--- src/rtl/vadd_pair_ctl.sv ---
// ---------------------------------------------------------------------------
// vadd_pair_ctl
//   Sequencing controller for one even/odd vadd pair. It takes an operation
//   from dispatch, launches the pair with a one-cycle start pulse, and collects
//   both partial sums in either order. It then adds them into a 64-bit result
//   and reports done, exception bits and a watchdog timeout.
//
// Ports
//   clk, reset            core clock, async active-high reset
//   disp_start            operation request (accepted only in IDLE)
//   disp_last_offst[47:0] byte offset of last element, captured on accept
//   tmo_limit[TMO_W-1:0]  WAIT-state cycle limit, 0 = watchdog off
//   sum_e/o[63:0]         partial sums from even/odd unit
//   sum_vld_e/o           partial-sum valid pulses
//   sum_ovrflw_e/o        unit sum overflow (qualified by sum_vld)
//   res_ovrflw_e/o        unit result overflow (qualified by sum_vld)
//   start                 one-cycle launch pulse to the pair
//   idle / busy           IDLE indication and its complement
//   mem_last_offst[47:0]  registered offset to the pair
//   done                  one-cycle completion pulse
//   total_sum[63:0]       final result, held until next accept
//   exc[3:0]              {timeout, combine ovf, res ovf, sum ovf}
// ---------------------------------------------------------------------------
module vadd_pair_ctl #(
  parameter int TMO_W = 20
) (
  input  logic             clk,
  input  logic             reset,
  input  logic             disp_start,
  input  logic [47:0]      disp_last_offst,
  input  logic [TMO_W-1:0] tmo_limit,
  input  logic [63:0]      sum_e,
  input  logic [63:0]      sum_o,
  input  logic             sum_vld_e,
  input  logic             sum_vld_o,
  input  logic             sum_ovrflw_e,
  input  logic             sum_ovrflw_o,
  input  logic             res_ovrflw_e,
  input  logic             res_ovrflw_o,
  output logic             start,
  output logic             idle,
  output logic [47:0]      mem_last_offst,
  output logic             busy,
  output logic             done,
  output logic [63:0]      total_sum,
  output logic [3:0]       exc
);

  typedef enum logic [2:0] {
    S_IDLE, S_LAUNCH, S_WAIT, S_COMBINE, S_DONE
  } state_t;

  state_t state_q, state_d;

  // registered control outputs
  logic start_q, start_d;
  logic idle_q,  idle_d;
  logic busy_q,  busy_d;
  logic done_q,  done_d;

  // datapath state
  logic [47:0]      offst_q, offst_d;
  logic [63:0]      sum_e_q, sum_e_d;
  logic [63:0]      sum_o_q, sum_o_d;
  logic             got_e_q, got_e_d;
  logic             got_o_q, got_o_d;
  logic [TMO_W-1:0] cnt_q,   cnt_d;
  logic [63:0]      total_q, total_d;
  logic [3:0]       exc_q,   exc_d;

  logic        accept, in_wait, take_e, take_o, both_got, tmo_hit;
  logic [63:0] add_sum;
  logic        add_ovf;

  assign accept  = (state_q == S_IDLE) && disp_start;
  assign in_wait = (state_q == S_WAIT);

  // Only the first valid from each unit counts; repeats are dropped.
  assign take_e   = in_wait && sum_vld_e && !got_e_q;
  assign take_o   = in_wait && sum_vld_o && !got_o_q;
  assign both_got = (got_e_q || take_e) && (got_o_q || take_o);

  // Completion in the same cycle as the limit beats the timeout.
  assign tmo_hit  = in_wait && (tmo_limit != '0) &&
                    (cnt_q == tmo_limit - TMO_W'(1)) && !both_got;

  assign add_sum = sum_e_q + sum_o_q;
  assign add_ovf = (sum_e_q[63] == sum_o_q[63]) && (add_sum[63] != sum_e_q[63]);

  // ---- state register ----
  always_ff @(posedge clk or posedge reset) begin
    if (reset) state_q <= S_IDLE;
    else       state_q <= state_d;
  end

  // ---- next-state logic ----
  always_comb begin
    state_d = state_q;
    case (state_q)
      S_IDLE:    if (disp_start) state_d = S_LAUNCH;
      S_LAUNCH:  state_d = S_WAIT;
      S_WAIT: begin
        if (both_got)     state_d = S_COMBINE;
        else if (tmo_hit) state_d = S_DONE;
      end
      S_COMBINE: state_d = S_DONE;
      S_DONE:    state_d = S_IDLE;
      default:   state_d = S_IDLE;
    endcase
  end

  // ---- output logic: decoded from next state so the outputs are registered ----
  always_comb begin
    start_d = (state_d == S_LAUNCH);
    idle_d  = (state_d == S_IDLE);
    busy_d  = (state_d != S_IDLE);
    done_d  = (state_d == S_DONE);
  end

  // ---- datapath next state ----
  always_comb begin
    offst_d = offst_q;
    sum_e_d = sum_e_q;
    sum_o_d = sum_o_q;
    got_e_d = got_e_q;
    got_o_d = got_o_q;
    cnt_d   = cnt_q;
    total_d = total_q;
    exc_d   = exc_q;

    if (accept) begin
      offst_d = disp_last_offst;
      got_e_d = 1'b0;
      got_o_d = 1'b0;
      cnt_d   = '0;
      total_d = '0;
      exc_d   = '0;
    end

    if (in_wait) begin
      cnt_d = cnt_q + TMO_W'(1);
      if (take_e) begin
        sum_e_d  = sum_e;
        got_e_d  = 1'b1;
        exc_d[0] = exc_d[0] | sum_ovrflw_e;
        exc_d[1] = exc_d[1] | res_ovrflw_e;
      end
      if (take_o) begin
        sum_o_d  = sum_o;
        got_o_d  = 1'b1;
        exc_d[0] = exc_d[0] | sum_ovrflw_o;
        exc_d[1] = exc_d[1] | res_ovrflw_o;
      end
      if (tmo_hit) begin
        exc_d[3] = 1'b1;
        total_d  = '0;
      end
    end

    if (state_q == S_COMBINE) begin
      total_d  = add_sum;
      exc_d[2] = add_ovf;
    end
  end

  // ---- registers ----
  always_ff @(posedge clk or posedge reset) begin
    if (reset) begin
      start_q <= 1'b0;
      idle_q  <= 1'b1;
      busy_q  <= 1'b0;
      done_q  <= 1'b0;
      offst_q <= '0;
      sum_e_q <= '0;
      sum_o_q <= '0;
      got_e_q <= 1'b0;
      got_o_q <= 1'b0;
      cnt_q   <= '0;
      total_q <= '0;
      exc_q   <= '0;
    end else begin
      start_q <= start_d;
      idle_q  <= idle_d;
      busy_q  <= busy_d;
      done_q  <= done_d;
      offst_q <= offst_d;
      sum_e_q <= sum_e_d;
      sum_o_q <= sum_o_d;
      got_e_q <= got_e_d;
      got_o_q <= got_o_d;
      cnt_q   <= cnt_d;
      total_q <= total_d;
      exc_q   <= exc_d;
    end
  end

  assign start          = start_q;
  assign idle           = idle_q;
  assign busy           = busy_q;
  assign done           = done_q;
  assign mem_last_offst = offst_q;
  assign total_sum      = total_q;
  assign exc            = exc_q;

endmodule

--- config.mk ---
export PLATFORM = ihp-sg13g2
export DESIGN_NAME = vadd_pair_ctl
export DESIGN_NICKNAME = d
export VERILOG_FILES = /design/src/rtl/vadd_pair_ctl.sv
export SDC_FILE = /design/constraint.sdc
export NUM_CORES = 1
export LEC_CHECK = 0
export BUFFER_PORTS_ARGS = -buffer_cell sg13g2_buf_2
export CAP_MARGIN = 20
export CORE_MARGIN = 22
export CORE_UTILIZATION = 25
export CTS_BUF_LIST = sg13g2_buf_4
export CTS_CLUSTER_SIZE = 4
export DETAILED_ROUTE_END_ITERATION = 16
export GPL_ROUTABILITY_DRIVEN = 0
export HOLD_SLACK_MARGIN = 0.08
export PLACE_DENSITY = 0.45
export SETUP_SLACK_MARGIN = 0.02
export SYNTH_ARGS = -nofsm -noshare
export SYNTH_HDL_FRONTEND = slang
export SYNTH_SLANG_ARGS = --single-unit
--- constraint.sdc ---
create_clock -name clk -period 6.35 [get_ports clk]
set_input_delay 0 -clock clk [delete_from_list [all_inputs] [get_ports clk]]
set_output_delay 0 -clock clk [all_outputs]
set_load 0.02 [all_outputs]
======== Word-level counts from Yosys, hierarchy flattened ========
Cells that the tools add are included.
cells by class
  add/subtract/negate cells ............... 3
  eq/ne operators ......................... 8
  muxes and demuxes ....................... 24
  bitwise logic cells ..................... 4
  reductions and logical operators ........ 23
operators with widths
  operator                                                              number
  64-bit 2-to-1 mux                                                     4
  64-bit adder                                                          1
  20-bit 2-to-1 mux                                                     2
  20-bit by 1-bit adder with 20-bit output, second input constant       1
  20-bit == test                                                        1
  20-bit nonzero test                                                   1
  20-bit by 1-bit subtractor with 20-bit output, second input constant  1
  3-bit case mux with 4 select lines                                    1
  1-bit logical AND                                                     10
  1-bit 2-to-1 mux                                                      9
  3-bit 2-to-1 mux                                                      3
  2-bit 2-to-1 mux                                                      4
  3-bit by 1-bit == test with 1-bit output, second input constant       2
  3-bit by 2-bit == test with 1-bit output, second input constant       2
  3-bit logical NOT                                                     2
  4-bit 2-to-1 mux                                                      1
  1-bit OR                                                              4
  2-bit AND reduction                                                   2
  2-bit nonzero test                                                    2
  3-bit == test, second input constant                                  1
  1-bit logical NOT                                                     3
  3-bit nonzero test                                                    1
  1-bit logical OR                                                      2
  1-bit == test                                                         1
  1-bit inequality test                                                 1
word-level totals
  register bits ........................... 273
  input port bits ......................... 205
  output and inout port bits .............. 120
  word-level logic and storage cells ...... 76

======== Depth between registers and ports, before layout ========
Gate-level depths: netlist of run 1.
  word-level depth ........................ 11
  depth in mapped cells ................... 17

======== Worst setup path after synthesis of run 1 ========
OpenSTA, ideal clock, no wires.
  kind .................................... flip-flop to flip-flop
  start point ............................. register sum_e_q[10]
  end point ............................... register exc_q[2], in the netlist exc[2]
  setup time .............................. 0.118 ns
  arrival time ............................ 1.918 ns
  slack ................................... 4.313 ns
  stages on the path, launching flop included .. 15
  cells stage by stage .................... dfrbpq_1 xor2_1 and2_1 nand4_1 nor4_2 o21ai_1 a21oi_2 o21ai_1 nand4_1 nand4_1 nand4_1 nand3_1 a21oi_1 mux2_1 nand2_1
on the way
  longest elaborated chain between the ends .. 4
RTL lines
  what                    line  RTL
  from (decl)             63    logic [63:0] sum_e_q, sum_e_d;
  from (signal assigned)  187   sum_e_q <= sum_e_d;
  64-bit adder            87    assign add_sum = sum_e_q + sum_o_q;
  1-bit inequality test   88    assign add_ovf = (sum_e_q[63] == sum_o_q[63]) && (add_sum[63] != sum_e_q[63]);
  1-bit logical AND       88
  1-bit 2-to-1 mux        160   if (state_q == S_COMBINE) begin
  to (signal assigned)    180   exc_q <= '0;
  to (signal assigned)    193   exc_q <= exc_d;
  to (decl)               69    logic [3:0] exc_q, exc_d;
Every way passes these cells.
A chain may end at the register's enable or synchronous reset.

======== Final worst setup path of run 1 ========
  start point ............................. input tmo_limit[1]
  end point ............................... register total_q[34], in the netlist total_sum[34]
on the way
  longest elaborated chain between the ends .. 7
RTL lines
  what                                                                                  line    RTL
  from (decl)                                                                           31      input logic [TMO_W-1:0] tmo_limit,
  20-bit by 1-bit subtractor with 20-bit output or 20-bit nonzero test (tied branches)  85, 84
  20-bit == test or 1-bit logical AND (tied branches)                                   85, 84
  1-bit logical AND *                                                                   84      assign tmo_hit = in_wait && (tmo_limit != '0) &&
  1-bit logical AND *                                                                   85      (cnt_q == tmo_limit - TMO_W'(1)) && !both_got;
  64-bit 2-to-1 mux *                                                                   154     if (tmo_hit) begin
  64-bit 2-to-1 mux *                                                                   140     if (in_wait) begin
  64-bit 2-to-1 mux *                                                                   160
  net total_d[34]                                                                       68      logic [63:0] total_q, total_d;
  to (signal assigned)                                                                  192     total_q <= total_d;
  to (decl)                                                                             68
Mark *: on every way through the listed nets, which the timed path passes. The rest lies on a longest branch.

==> results.txt, run 1 <==
Status: finished, violations left
Failing checks: max-fanout violations
Initial DRC count: 511
Top-count cell post-synth: dfrbpq_1
First-pass GRT wire length: 108 mm
Startpoint types: primary input
VDD IR max: 4010 uV
Critical path's largest stage delay: 0.42 ns
Delay-heaviest family, CP: buffers and inverters
Post-DP HPWL: 56.1 mm
Final Hold Fails: 0
Top post-synthesis cells by area: dfrbpq_1 (49%), mux2_1 (11%), o21ai_1 (5.7%), xnor2_1 (4.9%), nand2_1 (3.4%)
Layout area overhead: 36.5%
Pleak: 4720 nW
Largest net degree at the start of global routing: 17
Mapped Avg Cell Area: 17.7 um2
DRT antenna net count: 0
Total track usage: 6.88%
Non-Filler Instances: 2,315
Tmin final: 3.24 ns
Routed vias: 13,337
Max-fanout violation count: 1
Normalized max-slew margin: 73.7%
Clock skew: 0.0254 ns
DRC Markers: 0
Core region area: 108,000 um2
Post-synth top cells: dfrbpq_1 (272), mux2_1 (172), o21ai_1 (170)
Final setup fails: 0
CP Data Required Time: 6.71 ns
Setup bufs post-CTS: 0
Synthesis-stage register bit count: 272
Final period utilization: 51.0%
DIE WIDTH: 374 um
Cells after synthesis: 1,539
Synthesized Nets: 1,744
Clock root buffer: buf_4
Worst-path clk slew: 0.04 ns
TritonCTS Buffers: 86
Drt via density: 5.76
Setup slack, reg-to-reg: 3.35 ns
Row count: 87
GR Overflow Total: 0
Inserted Diodes: 0
Nets: 2,507
# hold bufs at CTS: 372
Crit Path Category: in -> reg
Crit path max fanout: 7
1st-pass router iterations: 5
Syn Std Cell Area: 27,200 um2
Cts repair resizes: 0
Initial antenna violation count: 0
Max cap viols: 0
Vias in the first global route: 14,338
CTS tree: built
Final WL: 74.3 mm
RSZ-0062 raised after global routing: false
Seq/Total Area, Yosys: 49.0%
Synth area leader: dfrbpq_1
Ys Warns: 1
Fin. max-slew vios: 0
Ports: 325
Worst setup EP type: register
CP max-delay cell: dlygate4sd3_1
Clock Tree Buf Depth: 3
Setup TNS: 0 ns
Die Footprint: 140,000 um2
Synth Flop Type: dfrbpq_1
IO Port Bufs: 324
Worst path most repeated cell: buf_1
Worst-Margin Slew: 0.659 ns
Worst skew pair latency: 0.51 ns
Clock sinks: 272
Peak Freq: 0.309 GHz
Pwr Density: 217 nW/um2
Initial Util: 25.1%
Tap Count: 0
H-tree levels: 4
Wire per inst: 32.1 um
Fraction of layout cells with a size suffix above 1: 19.4%
Critical Path AT: 3.60 ns
Worst Hold Class: in -> reg
Critical path buffers and inverters: 7
Top-area cell type share of the netlist area: 49.0%
Yosys cell types: 38
Crit path cell chain: buf_2 > or4_1 > nor4_2 > nand2_2 > nor3_2 > nand2_2 > nor3_2 > xor2_1 > a21o_2 > a21oi_1 > dlygate4sd3_1 > nor4_2 > dlygate4sd3_1 > or2_2 > nor2_2 > buf_1 > buf_1 > buf_1 > buf_1 > nand2_1 > o21ai_1
Die H: 374 um
# placed instances: 1,841
[final timing paths]
check,start,endpoint,cells past startpoint
hold reg to reg,total_sum[56],total_sum[56],2
min in group asynchronous,reset,mem_last_offst[37],3
max in group asynchronous,reset,sum_e_q[36],10
setup / recovery,tmo_limit[1],total_sum[34],21
setup reg to reg,cnt_q[0],total_sum[34],17
hold / removal,disp_start,cnt_q[0],5
[sequential cells by signal, indices dropped and copies added (netlist names)]
register,flops
got_o_q,1
busy,1
state_q,2
sum_o_q,64
got_e_q,1
idle,1
cnt_q,20
start,1
exc,4
total_sum,64
sum_e_q,64
done,1
mem_last_offst,48
[per-layer routing]
layer,wire [um],global-route usage [%],part of all wire (%),vias up
Metal1,-,-,-,7029
Metal2,37300,15.7,50,6165
Metal4,861,0.0549,1.2,0
Metal3,36200,12.1,49,143
Metal5,0,0,0,-
[area by class of cell]
class                           count  area [um2]
Inverter                           61         336
Clock buffer                       97        1410
Timing Repair Buffer              794        9730
Sequential cell                   272       13300
Multi-Input combinational cell   1087       12300
Fill cell                        6922       71200
Clock inverter                      4        21.8
[metrics by stage]
stage	area [um2]	utilization, %	hold WS (ns)	total power [W]	worst slack (ns)
floorplan	27200	-	0.0956	0.00612	1.55
global placement	29600	27.3	0.171	0.00688	3.39
detailed placement	29600	27.3	0.170	0.00690	3.29
CTS	37100	34.3	0.106	0.00810	3.13
global route	37100	34.3	0.102	0.00859	2.83
finish	37100	34.3	0.193	0.00806	3.11
[report_power, final]
part	internal (W)	switching, W	total (W)
Clock	0.000557	0.000479	0.00104
Sequential	0.00330	0.000526	0.00383
Combinational	0.00151	0.00168	0.00319
Total	0.00537	0.00269	0.00806
[cells in the final DEF, fill, tap and decap left out, types with 92 or more instances in the layout]
cell type / count
nor2_1: 104
nand2_1: 128
buf_2: 324
dfrbpq_1: 272
xnor2_1: 92
o21ai_1: 170
buf_4: 97
mux2_1: 172
dlygate4sd3_1: 373
buf_1: 97
[cell families (layout without fill, tap and decap cells)]
family	after synthesis	count (layout)	synth area share, %
compound gates	304	304	11.1
flops	272	272	49.0
buf+inv	180	956	5.77
xor+xnor	144	144	7.69
simple gates	467	467	14.9
mux	172	172	11.5
[worst reg2reg max path, delay by kind of cell (launching register included)]
family	cells	stage delay [ns]
AOI/OAI and AO/OA	3	0.31
buffers and inverters	5	1.09
DFF	1	0.27
and+or+nand+nor	9	1.20
Power figures use the tool's default switching activity.
==> run 2, diff against run 1 <==
Settings changed: ABC_AREA from default to 1.
Clock period 6.35 ns to 3.2 ns, I/O delays scaled along.
==> run 2 against run 1 <==
The flow still finishes with violations (max-fanout violations); total power up 93%; combinational power grew 96%; first-iteration DRC count decreased by 18%; critical path type is now reg -> reg; sequential cell count unchanged.
==> results.txt, run 2 <==
Status: finished, violations left
Failing checks: max-fanout violations
Critical path's largest stage delay: 0.20 ns
Worst-Margin Slew: 0.665 ns
Tmin final: 3.02 ns
Critical Path AT: 3.39 ns
Worst setup EP type: register
Initial DRC count: 419
Startpoint types: register
Initial Util: 25.1%
Hold Path Origin: tmo_limit[18]
Final WL: 72.5 mm
1st-pass router iterations: 4
Routed vias: 13,629
DIE WIDTH: 366 um
Nets: 2,741
Crit path max fanout: 4
First-pass GRT wire length: 106 mm
DRC Markers: 0
Die H: 366 um
Drt via density: 5.34
CP Data Required Time: 3.57 ns
Leading cell type in the layout, fill and taps excluded: dlygate4sd3_1
Post-DP HPWL: 54.7 mm
Metal4 wire len: 555 um
TritonCTS Buffers: 87
Setup WS post-layout: 0.175 ns
Yosys cell types: 26
Final setup fails: 0
Hold Crit Endpoint: state_q[1]
Top post-synthesis cells by area: dfrbpq_1 (51%), mux2_1 (11%), nand2_1 (5.8%), nor2_1 (5.3%), a21oi_1 (5.0%)
Ys Warns: 1
Final period utilization: 94.5%
Layout Utilization: 36.3%
Vias in the first global route: 14,692
Synth Flop Type: dfrbpq_1
Total track usage: 7.00%
Critical path buffers and inverters: 0
Fin. max-slew vios: 0
Synth area leader: dfrbpq_1
Sequential cell area: 13,300 um2
Delay-heaviest family, CP: simple AND/OR/NAND/NOR gates
Metal2 WL: 37.5 mm
CP max-delay cell: dfrbpq_2
Fraction of layout cells with a size suffix above 1: 21.1%
Synthesis-stage register bit count: 272
Core region area: 103,000 um2
Worst r2r dst: total_sum[60]
Mapped Avg Cell Area: 16.1 um2
Max-fanout violation count: 1
Max cap viols: 0
Worst-path clk slew: 0.05 ns
GR Overflow Total: 0
Row count: 85
Cells after synthesis: 1,613
Placement Setup Slack: 0.0386 ns
Tap Count: 0
Clock skew: 0.0292 ns
CTS tree: built
IO Port Bufs: 324
Worst R2R Start: sum_o_q[1]
Setup TNS: 0 ns
Pwr Density: 413 nW/um2
Top-count cell post-synth: dfrbpq_1
Seq/Total Area, Yosys: 51.3%
RSZ-0062 raised after global routing: true
H-tree levels: 4
Area of the multi-input gates: 11,300 um2
Clock sinks: 272
Inserted Diodes: 0
Setup slack, reg-to-reg: 0.18 ns
Synthesized Nets: 1,818
Wire per inst: 28.4 um
Clock Tree Buf Depth: 3
Normalized max-slew margin: 73.5%
Dpl cell area: 29,400 um2
Initial antenna violation count: 0
Worst Hold Class: in -> reg
Post-synth top cells: dfrbpq_1 (272), nand2_1 (207), nor2_1 (190)
Final Hold Fails: 0
Worst skew pair latency: 0.51 ns
Clock root buffer: buf_4
R2R cell count: 43
DRT antenna net count: 0
Syn Std Cell Area: 26,000 um2
VDD IR max: 8980 uV
Metal3 WL: 34.5 mm
Worst path most repeated cell: nand2_2
Ports: 325
FILL cells: 6,670
Die Footprint: 134,000 um2
Largest net degree at the start of global routing: 17
Final Cell Area: 37,600 um2
Peak Freq: 0.331 GHz
Crit Path Category: reg -> reg
Pleak: 4370 nW
Cell depth of the worst hold path: 7
Layout area overhead: 44.7%
Most frequent cells in the layout: dlygate4sd3_1 (382), buf_2 (337), dfrbpq_1 (270), inv_1 (193), nor2_1 (190)
Top-area cell type share of the netlist area: 51.3%
[run 2: routing by layer]
layer / global-route usage, % / vias to the layer above / part of all wire, %
Metal1: - / 7380 / -
Metal2: 16.0 / 6147 / 52
Metal3: 12.3 / 102 / 48
Metal4: 0.0127 / 0 / 0.77
Metal5: 0 / - / 0
[run 2: worst reg2reg max path, delay by kind of cell, from the launching register on]
kind | cells | stage delay [ns]
flops | 1 | 0.20
compound gates | 1 | 0.05
xor+xnor | 1 | 0.14
simple gates | 41 | 2.57
[run 2: worst max-delay path by stage]
stage          cells past startpoint            end  slack (ns)  startpoint
2_1_floorplan                     41  total_sum[61]        0.42  sum_e_q[1]
3_3_place_gp                      47  total_sum[62]        0.08  sum_o_q[1]
3_5_place_dp                      41  total_sum[61]        0.04  sum_e_q[1]
4_1_cts                           41  total_sum[61]        0.05  sum_e_q[1]
5_1_grt                           40  total_sum[61]       -0.11  sum_e_q[1]
6_report                          43  total_sum[60]        0.18  sum_o_q[1]
[run 2: cells by family after synthesis]
| group | Yosys count | synth area share (%) |
|---|---|---|
| AOI/OAI and AO/OA | 262 | 9.41 |
| xor gates and xnor gates | 32 | 1.79 |
| buffers and inverters | 237 | 5.69 |
| DFF | 272 | 51.3 |
| muxes | 164 | 11.5 |
| and+or+nand+nor | 646 | 20.3 |
[run 2: layout make-up]
type / count / share of cell area [%]
Inverter: 190 / 2.77
Sequential cell: 272 / 35.4
Clock inverter: 7 / 0.106
Timing Repair Buffer: 881 / 27.9
Clock buffer: 97 / 3.74
Multi-Input combinational cell: 1104 / 30.0
[run 2: what timing repair did]
action / CTS / global route
setup buffers: 0 / 58
gates resized for setup: 0 / 31
hold buffers: 382 / 0
endpoints found under the hold margin: 200 / 0
setup endpoints to repair: 0 / 15
[run 2: through the flow]
step / hold WS (ns) / instances / total power, W
3_5_place_dp: 0.177 / 2008 / 0.0127
3_3_place_gp: 0.174 / 2008 / 0.0127
5_1_grt: 0.123 / 2551 / 0.0166
4_1_cts: 0.116 / 2494 / 0.0152
6_report: 0.125 / 2551 / 0.0155
2_1_floorplan: 0.0994 / 1613 / 0.0110
[run 2: power by group]
group	total [W]	internal [W]	switching [W]
registers	0.00719	0.00660	0.000596
clock network	0.00208	0.00111	0.000962
logic	0.00626	0.00282	0.00344
total	0.0155	0.0105	0.00500
==> run 3, diff against run 2 <==
Settings changed: CORE_MARGIN 22 to 17, PLACE_DENSITY 0.45 to default.
==> run 3 against run 2 <==
The flow still finishes with violations (max-fanout violations); maximum frequency shrank 2.6%; core utilization grew 0.061 points; first-iteration DRC count grew 37%.
==> results.txt, run 3 (synthesis gave the netlist of run 2 again) <==
Drt via density: 5.51
Clock skew: 0.0229 ns
R2R cell count: 43
Routed vias: 13,937
Normalized max-slew margin: 68.3%
Worst skew pair latency: 0.47 ns
Status: finished, violations left
Clock root buffer: buf_4
Inserted Diodes: 0
Tap Count: 0
Fin. max-slew vios: 0
Wire per inst: 29.5 um
Critical path's largest stage delay: 0.21 ns
GR Overflow Total: 0
Pwr Density: 417 nW/um2
Die Footprint: 127,000 um2
1st-pass router iterations: 5
Critical Path AT: 3.45 ns
CP max-delay cell: dfrbpq_2
Ports: 325
Core region area: 102,000 um2
Total track usage: 7.27%
Worst-path clk slew: 0.04 ns
Final period utilization: 97.1%
Worst Hold Class: in -> reg
Setup WS post-layout: 0.0932 ns
DRC Markers: 0
Fraction of layout cells with a size suffix above 1: 21.0%
Max-fanout violation count: 1
DRT antenna net count: 0
Placement Setup Slack: 0.106 ns
TritonCTS Buffers: 86
DIE WIDTH: 356 um
# placed instances: 2,012
CTS tree: built
Worst-Margin Slew: 0.796 ns
Nets: 2,722
Failing checks: max-fanout violations
Final setup fails: 0
Largest net degree at the start of global routing: 17
Final Cell Area: 37,200 um2
Startpoint types: register
Tmin final: 3.11 ns
Final Hold Fails: 0
VDD IR max: 11,100 uV
Vias in the first global route: 14,366
Initial antenna violation count: 2
Dpl cell area: 29,400 um2
RSZ-0062 raised after global routing: true
Most frequent cells in the layout: dlygate4sd3_1 (353), buf_2 (335), dfrbpq_1 (270), nor2_1 (190), inv_1 (188)
Worst setup EP type: register
Row count: 84
Layout Utilization: 36.4%
Clock Tree Buf Depth: 3
Cell depth of the worst hold path: 3
Crit Path Category: reg -> reg
Initial Util: 25.4%
Clock sinks: 272
Worst path most repeated cell: nand2_2
IO Port Bufs: 324
Max cap viols: 0
Peak Freq: 0.322 GHz
CP Data Required Time: 3.54 ns
Setup slack, reg-to-reg: 0.09 ns
Non-Filler Instances: 2,529
Final WL: 74.6 mm
Initial DRC count: 576
Leading cell type in the layout, fill and taps excluded: dlygate4sd3_1
Crit path max fanout: 3
H-tree levels: 4
Post-DP HPWL: 51.7 mm
Pleak: 4350 nW
First-pass GRT wire length: 106 mm
Layout area overhead: 43.1%
Die H: 356 um
## run 3: cell count changes in the layout (fill, tap and decap cells not counted), sizes merged
cell         before  now
dlygate4sd3     382  353
buf             596  607
inv             197  193
## run 3: area by class of cell
| type | instances | area [um2] |
|---|---|---|
| fill | 6348 | 65000 |
| sequential | 272 | 13300 |
| multi-input combinational | 1104 | 11300 |
| timing repair buffer | 863 | 10100 |
| clock buffer | 97 | 1410 |
| inverter | 190 | 1040 |
| clock inverter | 3 | 18.1 |
## run 3: power breakdown
group / internal (W) / switching, W / total, W
Sequential: 0.00660 / 0.000670 / 0.00727
Clock: 0.00111 / 0.000966 / 0.00208
Combinational: 0.00269 / 0.00345 / 0.00614
## run 3: path summary, 6_finish.rpt
kind / startpoint / endpoint
max reg2reg: sum_e_q[1] / total_sum[37]
min: sum_o[59] / sum_o_q[59]
min reg2reg: cnt_q[16] / cnt_q[16]
max in group asynchronous: reset / mem_last_offst[26]
min in group asynchronous: reset / sum_o_q[28]
max: sum_e_q[1] / total_sum[37]
## run 3: timing repair
action,in CTS,in global routing
endpoints found under the hold margin,201,21
hold buffers,332,21
setup buffers,0,65
setup endpoints to repair,0,15
resized for setup,0,25
## run 3: metal layers
metal / routed length (um) / part of all wire, % / global-route usage, %
Metal5: 81 / 0.11 / 0
Metal4: 1600 / 2.1 / 0.196
Metal3: 37900 / 51 / 13.9
Metal2: 35100 / 47 / 15.1
## run 3: worst max-delay path: cells and delay by family (launching register included)
kind          cells  cell delay, ns
flops             1            0.21
simple gates     30            1.81
buf+inv          12            0.83
xor+xnor          1            0.14
## run 3: through the flow
stage	hold slack [ns]	setup TNS (ns)	power [W]
after global routing	0.0827	-0.337	0.0164
after floorplan	0.0994	0	0.0110
final	0.131	0	0.0155
after detailed placement	0.170	0	0.0126
after global placement	0.167	0	0.0126
after CTS	0.0801	0	0.0150
